--- src/rtl/pcie_pkg.sv ---
// Shared encodings for the PCIe/AXI bridge: TLP fmt/type codes, AXI constants and FSM states.
package pcie_pkg;
  localparam logic [2:0] FMT_MWR_3DW    = 3'b010;
  localparam logic [2:0] FMT_MWR_4DW    = 3'b011;
  localparam logic [4:0] TYPE_MEM       = 5'b00000;
  localparam logic [2:0] AXI_SIZE_128   = 3'b100;
  localparam logic [1:0] AXI_BURST_INCR = 2'b01;
  localparam logic [1:0] AXI_RESP_OKAY  = 2'b00;
  localparam int         MAX_PAYLOAD_DW = 32;

  typedef enum logic [1:0] {
    ST_IDLE,
    ST_CHECK,
    ST_XFER,
    ST_RESP
  } wr_state_t;
endpackage

--- src/rtl/pcie_tlp_axi_wr_master_if.sv ---
// AXI write channels (AW/W/B) between the inbound TLP write master and the system fabric.
interface pcie_tlp_axi_wr_master_if #(
  parameter int ID_WIDTH   = 4,
  parameter int ADDR_WIDTH = 32
) ();
  logic [ID_WIDTH-1:0]   awid;
  logic [ADDR_WIDTH-1:0] awaddr;
  logic [7:0]            awlen;
  logic [2:0]            awsize;
  logic [1:0]            awburst;
  logic                  awvalid;
  logic                  awready;
  logic [127:0]          wdata;
  logic [15:0]           wstrb;
  logic                  wlast;
  logic                  wvalid;
  logic                  wready;
  logic [ID_WIDTH-1:0]   bid;
  logic [1:0]            bresp;
  logic                  bvalid;
  logic                  bready;

  modport master (
    output awid, awaddr, awlen, awsize, awburst, awvalid,
    input  awready,
    output wdata, wstrb, wlast, wvalid,
    input  wready,
    input  bid, bresp, bvalid,
    output bready
  );

  modport slave (
    input  awid, awaddr, awlen, awsize, awburst, awvalid,
    output awready,
    input  wdata, wstrb, wlast, wvalid,
    output wready,
    output bid, bresp, bvalid,
    input  bready
  );
endinterface

--- src/rtl/pcie_wstrb_gen.sv ---
// Byte strobe for one 16-byte beat: full on every beat except a last beat carrying a partial DW group.
module pcie_wstrb_gen (
  input  logic [1:0]  len_mod,
  input  logic        last,
  output logic [15:0] wstrb
);
  always_comb begin
    wstrb = 16'hFFFF;
    if (last) begin
      case (len_mod)
        2'd1:    wstrb = 16'h000F;
        2'd2:    wstrb = 16'h00FF;
        2'd3:    wstrb = 16'h0FFF;
        default: wstrb = 16'hFFFF;
      endcase
    end
  end
endmodule

--- src/rtl/pcie_tlp_axi_wr_master.sv ---
// Replays one Memory-Write TLP as a single INCR AXI write burst and reports its completion.
// Optional build macro PCIE_RX_ERR_STAT_EN adds saturating drop/B-error counters.
//
// state | meaning
// IDLE  | tlp_ready high, waiting for a TLP
// CHECK | validate latched header, reject or launch burst
// XFER  | AW and W channels run independently
// RESP  | bready high, waiting for the B response
module pcie_tlp_axi_wr_master
  import pcie_pkg::*;
#(
  parameter int AXI_ID_WIDTH   = 4,
  parameter int AXI_ADDR_WIDTH = 32,
  parameter int WR_ID          = 0
) (
  input  logic                      clk,
  input  logic                      rst,
  input  logic                      tlp_valid,
  output logic                      tlp_ready,
  input  logic [2:0]                tlp_fmt,
  input  logic [4:0]                tlp_type,
  input  logic [2:0]                tlp_tc,
  input  logic [8:0]                tlp_length,
  input  logic [15:0]               tlp_req_id,
  input  logic [AXI_ADDR_WIDTH-1:0] tlp_addr,
  input  logic [1023:0]             tlp_data,
  pcie_tlp_axi_wr_master_if.master  axi,
  output logic                      wr_done,
  output logic                      wr_err
`ifdef PCIE_RX_ERR_STAT_EN
  ,
  output logic [15:0]               drop_cnt,
  output logic [15:0]               bresp_err_cnt
`endif
);
  wr_state_t                 state;
  logic [2:0]                fmt_q;
  logic [4:0]                type_q;
  logic [2:0]                tc_q;
  logic [8:0]                len_q;
  logic [15:0]               req_id_q;
  logic [AXI_ADDR_WIDTH-1:0] addr_q;
  logic [1023:0]             data_q;
  logic [2:0]                beat_q;
  logic                      aw_done;
  logic                      w_done;

  logic [3:0]   beats;
  logic [2:0]   last_idx;
  logic [2:0]   beat_nxt;
  logic         last_nxt;
  logic [15:0]  strb_nxt;
  logic [127:0] wdata_nxt;
  logic         tlp_ok;
  logic         aw_hs;
  logic         w_hs;
  logic         wl_hs;
  logic         b_ok;
  logic         unused_capt;

  assign beats     = 4'((len_q + 9'd3) >> 2);
  assign last_idx  = 3'(beats - 4'd1);
  assign beat_nxt  = (state == ST_CHECK) ? 3'd0 : beat_q + 3'd1;
  assign last_nxt  = (beat_nxt == last_idx);
  assign wdata_nxt = data_q[{beat_nxt, 7'd0} +: 128];
  assign tlp_ok    = (fmt_q == FMT_MWR_3DW || fmt_q == FMT_MWR_4DW) && (type_q == TYPE_MEM)
                     && (len_q != 9'd0) && (len_q <= 9'(MAX_PAYLOAD_DW)) && (addr_q[3:0] == 4'd0);
  assign aw_hs     = axi.awvalid & axi.awready;
  assign w_hs      = axi.wvalid & axi.wready;
  assign wl_hs     = w_hs & axi.wlast;
  assign b_ok      = (axi.bresp == AXI_RESP_OKAY) && (axi.bid == AXI_ID_WIDTH'(WR_ID));
  // tc and requester ID are kept for debug visibility only
  assign unused_capt = ^{tc_q, req_id_q};

  pcie_wstrb_gen u_wstrb_gen (
    .len_mod (len_q[1:0]),
    .last    (last_nxt),
    .wstrb   (strb_nxt)
  );

  always_ff @(posedge clk or posedge rst) begin
    if (rst) begin
      state       <= ST_IDLE;
      tlp_ready   <= 1'b0;
      fmt_q       <= '0;
      type_q      <= '0;
      tc_q        <= '0;
      len_q       <= '0;
      req_id_q    <= '0;
      addr_q      <= '0;
      data_q      <= '0;
      beat_q      <= '0;
      aw_done     <= 1'b0;
      w_done      <= 1'b0;
      axi.awid    <= '0;
      axi.awaddr  <= '0;
      axi.awlen   <= '0;
      axi.awsize  <= '0;
      axi.awburst <= '0;
      axi.awvalid <= 1'b0;
      axi.wdata   <= '0;
      axi.wstrb   <= '0;
      axi.wlast   <= 1'b0;
      axi.wvalid  <= 1'b0;
      axi.bready  <= 1'b0;
      wr_done     <= 1'b0;
      wr_err      <= 1'b0;
`ifdef PCIE_RX_ERR_STAT_EN
      drop_cnt      <= '0;
      bresp_err_cnt <= '0;
`endif
    end else begin
      wr_done <= 1'b0;
      wr_err  <= 1'b0;
      case (state)
        ST_IDLE: begin
          if (tlp_valid && tlp_ready) begin
            fmt_q     <= tlp_fmt;
            type_q    <= tlp_type;
            tc_q      <= tlp_tc;
            len_q     <= tlp_length;
            req_id_q  <= tlp_req_id;
            addr_q    <= tlp_addr;
            data_q    <= tlp_data;
            tlp_ready <= 1'b0;
            state     <= ST_CHECK;
          end else begin
            tlp_ready <= 1'b1;
          end
        end
        ST_CHECK: begin
          if (tlp_ok) begin
            axi.awid    <= AXI_ID_WIDTH'(WR_ID);
            axi.awaddr  <= addr_q;
            axi.awlen   <= {5'd0, last_idx};
            axi.awsize  <= AXI_SIZE_128;
            axi.awburst <= AXI_BURST_INCR;
            axi.awvalid <= 1'b1;
            axi.wdata   <= wdata_nxt;
            axi.wstrb   <= strb_nxt;
            axi.wlast   <= last_nxt;
            axi.wvalid  <= 1'b1;
            beat_q      <= beat_nxt;
            aw_done     <= 1'b0;
            w_done      <= 1'b0;
            state       <= ST_XFER;
          end else begin
            wr_err    <= 1'b1;
            tlp_ready <= 1'b1;
            state     <= ST_IDLE;
`ifdef PCIE_RX_ERR_STAT_EN
            if (drop_cnt != 16'hFFFF) drop_cnt <= drop_cnt + 16'd1;
`endif
          end
        end
        ST_XFER: begin
          if (aw_hs) axi.awvalid <= 1'b0;
          if (w_hs) begin
            if (axi.wlast) begin
              axi.wvalid <= 1'b0;
              axi.wlast  <= 1'b0;
            end else begin
              beat_q    <= beat_nxt;
              axi.wdata <= wdata_nxt;
              axi.wstrb <= strb_nxt;
              axi.wlast <= last_nxt;
            end
          end
          aw_done <= aw_done | aw_hs;
          w_done  <= w_done | wl_hs;
          // either channel may finish first; leave once both have
          if ((aw_done | aw_hs) && (w_done | wl_hs)) begin
            axi.bready <= 1'b1;
            state      <= ST_RESP;
          end
        end
        ST_RESP: begin
          if (axi.bvalid) begin
            axi.bready <= 1'b0;
            tlp_ready  <= 1'b1;
            state      <= ST_IDLE;
            if (b_ok) begin
              wr_done <= 1'b1;
            end else begin
              wr_err <= 1'b1;
`ifdef PCIE_RX_ERR_STAT_EN
              if (bresp_err_cnt != 16'hFFFF) bresp_err_cnt <= bresp_err_cnt + 16'd1;
`endif
            end
          end
        end
        default: state <= ST_IDLE;
      endcase
    end
  end
endmodule
--- src/flat_wrapper.sv ---
// flat-port wrapper written by rule: the top's interface ports become plain ports
module pcie_tlp_axi_wr_master_flat import pcie_pkg::*;
#(
  parameter int AXI_ID_WIDTH   = 4,
  parameter int AXI_ADDR_WIDTH = 32,
  parameter int WR_ID          = 0
)
  (clk, rst, tlp_valid, tlp_ready, tlp_fmt, tlp_type, tlp_tc, tlp_length, tlp_req_id, tlp_addr, tlp_data, wr_done, wr_err, axi_awid, axi_awaddr, axi_awlen, axi_awsize, axi_awburst, axi_awvalid, axi_awready, axi_wdata, axi_wstrb, axi_wlast, axi_wvalid, axi_wready, axi_bid, axi_bresp, axi_bvalid, axi_bready);
  pcie_tlp_axi_wr_master_if axi_i ();
  input  logic clk;
  input  logic rst;
  input  logic tlp_valid;
  output logic tlp_ready;
  input  logic [2:0] tlp_fmt;
  input  logic [4:0] tlp_type;
  input  logic [2:0] tlp_tc;
  input  logic [8:0] tlp_length;
  input  logic [15:0] tlp_req_id;
  input  logic [AXI_ADDR_WIDTH-1:0] tlp_addr;
  input  logic [1023:0] tlp_data;
  output logic wr_done;
  output logic wr_err;
  output wire logic [$bits(axi_i.awid)-1:0] axi_awid;
  output wire logic [$bits(axi_i.awaddr)-1:0] axi_awaddr;
  output wire logic [$bits(axi_i.awlen)-1:0] axi_awlen;
  output wire logic [$bits(axi_i.awsize)-1:0] axi_awsize;
  output wire logic [$bits(axi_i.awburst)-1:0] axi_awburst;
  output wire logic [$bits(axi_i.awvalid)-1:0] axi_awvalid;
  input wire logic [$bits(axi_i.awready)-1:0] axi_awready;
  output wire logic [$bits(axi_i.wdata)-1:0] axi_wdata;
  output wire logic [$bits(axi_i.wstrb)-1:0] axi_wstrb;
  output wire logic [$bits(axi_i.wlast)-1:0] axi_wlast;
  output wire logic [$bits(axi_i.wvalid)-1:0] axi_wvalid;
  input wire logic [$bits(axi_i.wready)-1:0] axi_wready;
  input wire logic [$bits(axi_i.bid)-1:0] axi_bid;
  input wire logic [$bits(axi_i.bresp)-1:0] axi_bresp;
  input wire logic [$bits(axi_i.bvalid)-1:0] axi_bvalid;
  output wire logic [$bits(axi_i.bready)-1:0] axi_bready;
  assign axi_awid = axi_i.awid;
  assign axi_awaddr = axi_i.awaddr;
  assign axi_awlen = axi_i.awlen;
  assign axi_awsize = axi_i.awsize;
  assign axi_awburst = axi_i.awburst;
  assign axi_awvalid = axi_i.awvalid;
  assign axi_i.awready = axi_awready;
  assign axi_wdata = axi_i.wdata;
  assign axi_wstrb = axi_i.wstrb;
  assign axi_wlast = axi_i.wlast;
  assign axi_wvalid = axi_i.wvalid;
  assign axi_i.wready = axi_wready;
  assign axi_i.bid = axi_bid;
  assign axi_i.bresp = axi_bresp;
  assign axi_i.bvalid = axi_bvalid;
  assign axi_bready = axi_i.bready;
  pcie_tlp_axi_wr_master #(.AXI_ID_WIDTH(AXI_ID_WIDTH), .AXI_ADDR_WIDTH(AXI_ADDR_WIDTH), .WR_ID(WR_ID)) u_core (.clk(clk), .rst(rst), .tlp_valid(tlp_valid), .tlp_ready(tlp_ready), .tlp_fmt(tlp_fmt), .tlp_type(tlp_type), .tlp_tc(tlp_tc), .tlp_length(tlp_length), .tlp_req_id(tlp_req_id), .tlp_addr(tlp_addr), .tlp_data(tlp_data), .axi(axi_i), .wr_done(wr_done), .wr_err(wr_err));
endmodule
--- config.mk ---
export PLATFORM = ihp-sg13g2
export DESIGN_NAME = pcie_tlp_axi_wr_master_flat
export DESIGN_NICKNAME = d
export VERILOG_FILES = /design/src/rtl/pcie_pkg.sv /design/src/rtl/pcie_tlp_axi_wr_master_if.sv /design/src/rtl/pcie_wstrb_gen.sv /design/src/rtl/pcie_tlp_axi_wr_master.sv /design/src/flat_wrapper.sv
export SDC_FILE = /design/constraint.sdc
export NUM_CORES = 2
export LEC_CHECK = 0
export BUFFER_PORTS_ARGS = -buffer_cell sg13g2_buf_2
export CORE_MARGIN = 18
export CORE_UTILIZATION = 48
export CTS_BUF_LIST = sg13g2_buf_8
export DETAILED_ROUTE_END_ITERATION = 16
export PLACE_DENSITY_LB_ADDON = 0.2
export SLEW_MARGIN = 30
export SYNTH_ARGS = -nofsm -noshare
export SYNTH_HDL_FRONTEND = slang
export SYNTH_SLANG_ARGS = --single-unit
--- constraint.sdc ---
create_clock -name clk -period 25.5 [get_ports clk]
set_clock_uncertainty 0.1 [all_clocks]
set_input_delay 3.825 -clock clk [delete_from_list [all_inputs] [get_ports clk]]
set_output_delay 3.825 -clock clk [all_outputs]
set_load 0.01 [all_outputs]
## Word-level counts from Yosys, hierarchy flattened

Cells that the tools add are included.

- Bits in registers: 1267
- Input port bits: 1104
- Output and inout bits: 200
- Word-level logic and storage cells: 123

- Add/subtract/negate cells: 3
- Order comparisons: 1
- Equality and inequality tests: 18
- Shift operators: 1
- Muxes and demuxes: 47
- Bitwise gates (word level): 5
- Reduce and logical (&&, ||, !) cells: 27

Operator list:

| cell | count |
|---|---|
| $shiftx 1024x11->128 | 1 |
| $mux 128 | 3 |
| $pmux 128 s2 | 1 |
| $mux 16 | 4 |
| $pmux 16 s3 | 1 |
| $pmux 16 s2 | 1 |
| $mux 1 | 19 |
| $reduce_and 3->1 | 5 |
| $pmux 1 s2 | 7 |
| $mux 3 | 4 |
| $ne 2x1->1 const B | 6 |
| $le 9x6->1 const B | 1 |
| $reduce_bool 9->1 | 1 |
| $eq 2x2->1 const B | 4 |
| $logic_not 4->1 | 2 |
| $mux 2 | 4 |
| $pmux 2 s4 | 1 |
| $reduce_and 4->1 | 2 |
| $logic_and 1x1->1 | 7 |
| $eq 3x2->1 const B | 2 |
| $ne 2x2->1 const B | 3 |
| $pmux 3 s2 | 1 |
| $reduce_and 2->1 | 3 |
| $add 5x2->5 const B | 1 |
| other kinds (12) | 18 |

## Logic depth before layout (Yosys ltp)

- Depth in word-level cells: 8
- Depth in mapped cells: 11
- Gate-level depth less buffers: 6

## Hierarchy

Synthesis repeated with hierarchy kept, for this count alone.

- Cells, all modules: 3960
- Area total of the unflattened synthesis: 104291.6 um^2

By module, submodules not included:

| module | instances | cells an instance | area each (um^2) | seq. area each (um^2) |
|---|---|---|---|---|
| pcie_tlp_axi_wr_master | 1 | 3942 | 104146.4 | 62019.8 |
| pcie_wstrb_gen | 1 | 18 | 145.2 | 0.0 |

## Worst setup path before layout

Ideal clock, no wire load.

- Path kind: input to register
- From: input port tlp_valid
- To: register u_core.data_q[104]
- Setup time: 0.122 ns
- Arrival time: 4.620 ns
- Data required time: 25.278 ns
- Slack: 20.658 ns
- Cell stages on the path: 7
- Buffers on the path: 4
- Cells stage by stage: nand3_1 > nor2_1 > buf_2 > buf_4 > buf_4 > buf_8 > mux2_1

- Word-level cells in the longest chain between the ends: 2

RTL lines:

| item | line | source |
|---|---|---|
| from (decl) | flat_wrapper.sv:12 | `input logic tlp_valid;` |
| $logic_and 1x1->1 | pcie_tlp_axi_wr_master.sv:117 | `if (tlp_valid && tlp_ready) begin` |
| $reduce_and 2->1 (no source line) | -- |  |
| to (signal assigned) | pcie_tlp_axi_wr_master.sv:124 | `data_q <= tlp_data;` |
| to (decl) | pcie_tlp_axi_wr_master.sv:43 | `logic [1023:0] data_q;` |

No other way between the ends.
A chain may end at the register's enable or synchronous reset.

==> impl_results.md <==
- R2R setup slack: 21.80 ns
- Initial antenna violation count: 1
- Cell Pwr Density: 63.90 nW/um^2
- Vias per std cell: 6.595
- HP Start: u_core.axi.awaddr[2]
- Area contributors post-synth: dfrbpq_1, mux2_1, o21ai_1
- Number of diodes: 0
- Critical Path Source Type: primary input
- Reg power frac: 54.8%
- First-pass GRT wire length: 401.5 mm
- Worst r2r src: u_core.addr_q[0]
- RD Place Congestion: 0.6071
- CP endpoint kind: asynchronous set/reset pin
- Critical path startpoint: rst
- Clk network pwr share: 14.2%
- I/O Pins: 1,304
- Setup TNS: 0 ns
- Failing checks: max-fanout violations
- Relative slew slack: 80.90%
- Hold crit path type: reg2reg
- Reg2reg path depth: 15
- Routed WL: 288.2 mm
- Critical Path AT: 6.60 ns
- Rows: 124
- Initial DRT Pass Iterations: 5
- H-tree depth: 5
- Combinational fraction of design power: 31.0%
- CTS sink cnt: 1,254
- Post-CTS setup buffers: 0
- TritonCTS Buffers: 206
- Crit path kind: in2async
- Worst skew pair latency: 0.48 ns
- Syn-to-layout area delta: 15.63%
- Required time of the critical path: 25.69 ns
- Fin crit period: 6.406 ns
- # fillers: 11.50k
- Std-Cell Core Area: 220,900 sq um
- WL per Instance: 42.33 um
- Final hold vios: 0
- Cell internal pwr: 5.751 mW
- Commonest non-fill, non-tap cells in the layout: buf_2, dfrbpq_1, mux2_1
- Cell count after synthesis: 4,986
- Die width: 507.9 um
- DRT antenna net count: 0
- Slew Viols, Final: 0
- Layout cell share with drive strength beyond 1: 22.94%
- Number of unique standard cell types used by synthesis: 36
- Hold Path Depth: 1
- MaxCap Viol Count: 0
- GR Overflow Total: 0
- Switch share: 27.10%
- Net Switching: 2.140 mW
- Vias in the first global route: 47.39k
- Clk root buf: buf_8
- Final setup violation count: 0
- Largest net degree at the start of global routing: 17
- Initial core utilization: 48.38%
- CTS tree: done
- Post-CTS resize count: 0
- GRT Util Overall: 13.85%
- Initial DRC count: 2,682
- CP max FO: 8
- Tap cell count: 0
- Remaining DRCs: 0
- Yosys reg bits: 1,254
- Detail Placement HPWL: 238.2 mm
- Area leader, netlist: dfrbpq_1
- Synth warn: 1
- Outcome: finished with violations
- Yosys top cell area share: 57.48%
- Tcrit/Tclk final: 25.12%
- Reg clk slew, reported paths: 0.03 ns
- Max-fanout violation count: 1
- Die H: 507.9 um
- Leak: 6906 nW
- Fmax: 156.1 MHz
- Longest Clk Path Bufs: 4
- RSZ-0062 raised after global routing: false
- Worst Max-Slew Pin Slew: 0.4788 ns
- # nets final: 7,910
- Mapped Area: 106,900 sq um
- Total die area: 258,000 sq um
- Commonest non-fill, non-tap cell in the layout: buf_2
- Via count: 44.91k
- Average size of a mapped cell: 21.44 sq um
- Final core utilization: 55.94%
- Seq/Total Area, Yosys: 57.48%
- Worst VDD drop: 3.270 mV
- CTS Hold Bufs: 0
- Port bufs: 1,271
==> worst max-delay path, cell delays in order <==
cell and delay (ns):
buf_2 0.06, inv_1 0.13, buf_1 0.22, buf_1 0.29
buf_1 0.29, buf_1 0.26, buf_1 0.23, buf_1 0.25
buf_1 0.24, buf_1 0.28, buf_1 0.24, buf_1 0.27
==> flip-flops by register name, indices dropped and copies added (netlist names), 4 cells and up <==
register,cells
u_core.data_q,1024
u_core.axi.awaddr,32
u_core.axi.wdata,128
u_core.addr_q,32
u_core.axi.wstrb,4
u_core.type_q,5
u_core.len_q,9
==> path summary, 6_finish.rpt <==
check | end
worst min-delay path | u_core.axi.awaddr[2]
worst max-delay path | u_core.axi.awaddr[11]
max in group clk | u_core.data_q[838]
min in group asynchronous | u_core.axi.wdata[54]
worst max register to register | u_core.axi.wdata[48]
worst min register to register | u_core.axi.awaddr[2]
==> metal layers <==
| layer | track usage (%) | vias up | wire [um] |
|---|---|---|---|
| Metal5 | 0 | - | 70 |
| Metal2 | 31.82 | 21600 | 141300 |
| Metal4 | 0.3625 | 8 | 9900 |
| Metal3 | 23.91 | 1063 | 136900 |
| Metal1 | - | 22240 | - |
==> cell usage after synthesis, drive strengths merged <==
master and count:
nand2b 240, or4 2, nand3 3, a221oi 88, buf 442, nor2b 134, a21o 82, nand3b 2
nand4 1, o21ai 508, and2 13, nand2 271, xnor2 5, and3 1, nor2 199, nor4 68
tielo 1, xor2 2, or2 1, or3 23, a21oi 150, and4 2, dfrbpq 1254, a22oi 287
mux2 1019, nor3 21, inv 167
==> logic make-up after synthesis <==
| group | count (synthesis) | synth area share, % |
|---|---|---|
| AND/OR/NAND/NOR | 981 | 8.498 |
| buffers and inverters | 609 | 5.945 |
| multiplexers | 1019 | 17.30 |
| AO/OA/AOI/OAI | 1115 | 10.68 |
| XOR/XNOR | 7 | 0.09507 |
| other | 1 | 0.006790 |
| flip-flops | 1254 | 57.48 |
==> metrics by stage <==
stage	setup WS (ns)	total power [mW]	cell area, sq um	cells	hold slack [ns]
after global placement	18.59	6.731	118700	6598	0.1661
after detailed placement	18.57	6.777	118700	6598	0.1708
after floorplan	0.3867	6.309	107000	4997	0.1626
final	19.09	7.899	123600	6809	0.1740
after global routing	18.92	8.251	123600	6809	0.1931
after CTS	19.15	7.879	123600	6809	0.1801
==> power by group through the flow <==
stage | clock network (mW) | logic, mW | registers [mW]
2_1_floorplan | 0 | 1.82 | 4.49
3_3_place_gp | 0 | 2.40 | 4.33
3_5_place_dp | 0 | 2.43 | 4.35
4_1_cts | 1.11 | 2.45 | 4.33
5_1_grt | 1.18 | 2.68 | 4.40
6_report | 1.12 | 2.45 | 4.33
==> area by class of cell <==
cell class	count	area, sq um	area share, %
tie	12	87.09	0.07046
timing repair buffer	2043	17130	13.86
clock buffer	209	4930	3.988
sequential	1254	61430	49.70
multi-input combinational	3122	39100	31.63
clock inverter	2	10.89	0.008808
inverter	167	910.8	0.7369
No activity file was read; power rests on OpenSTA's default activity.
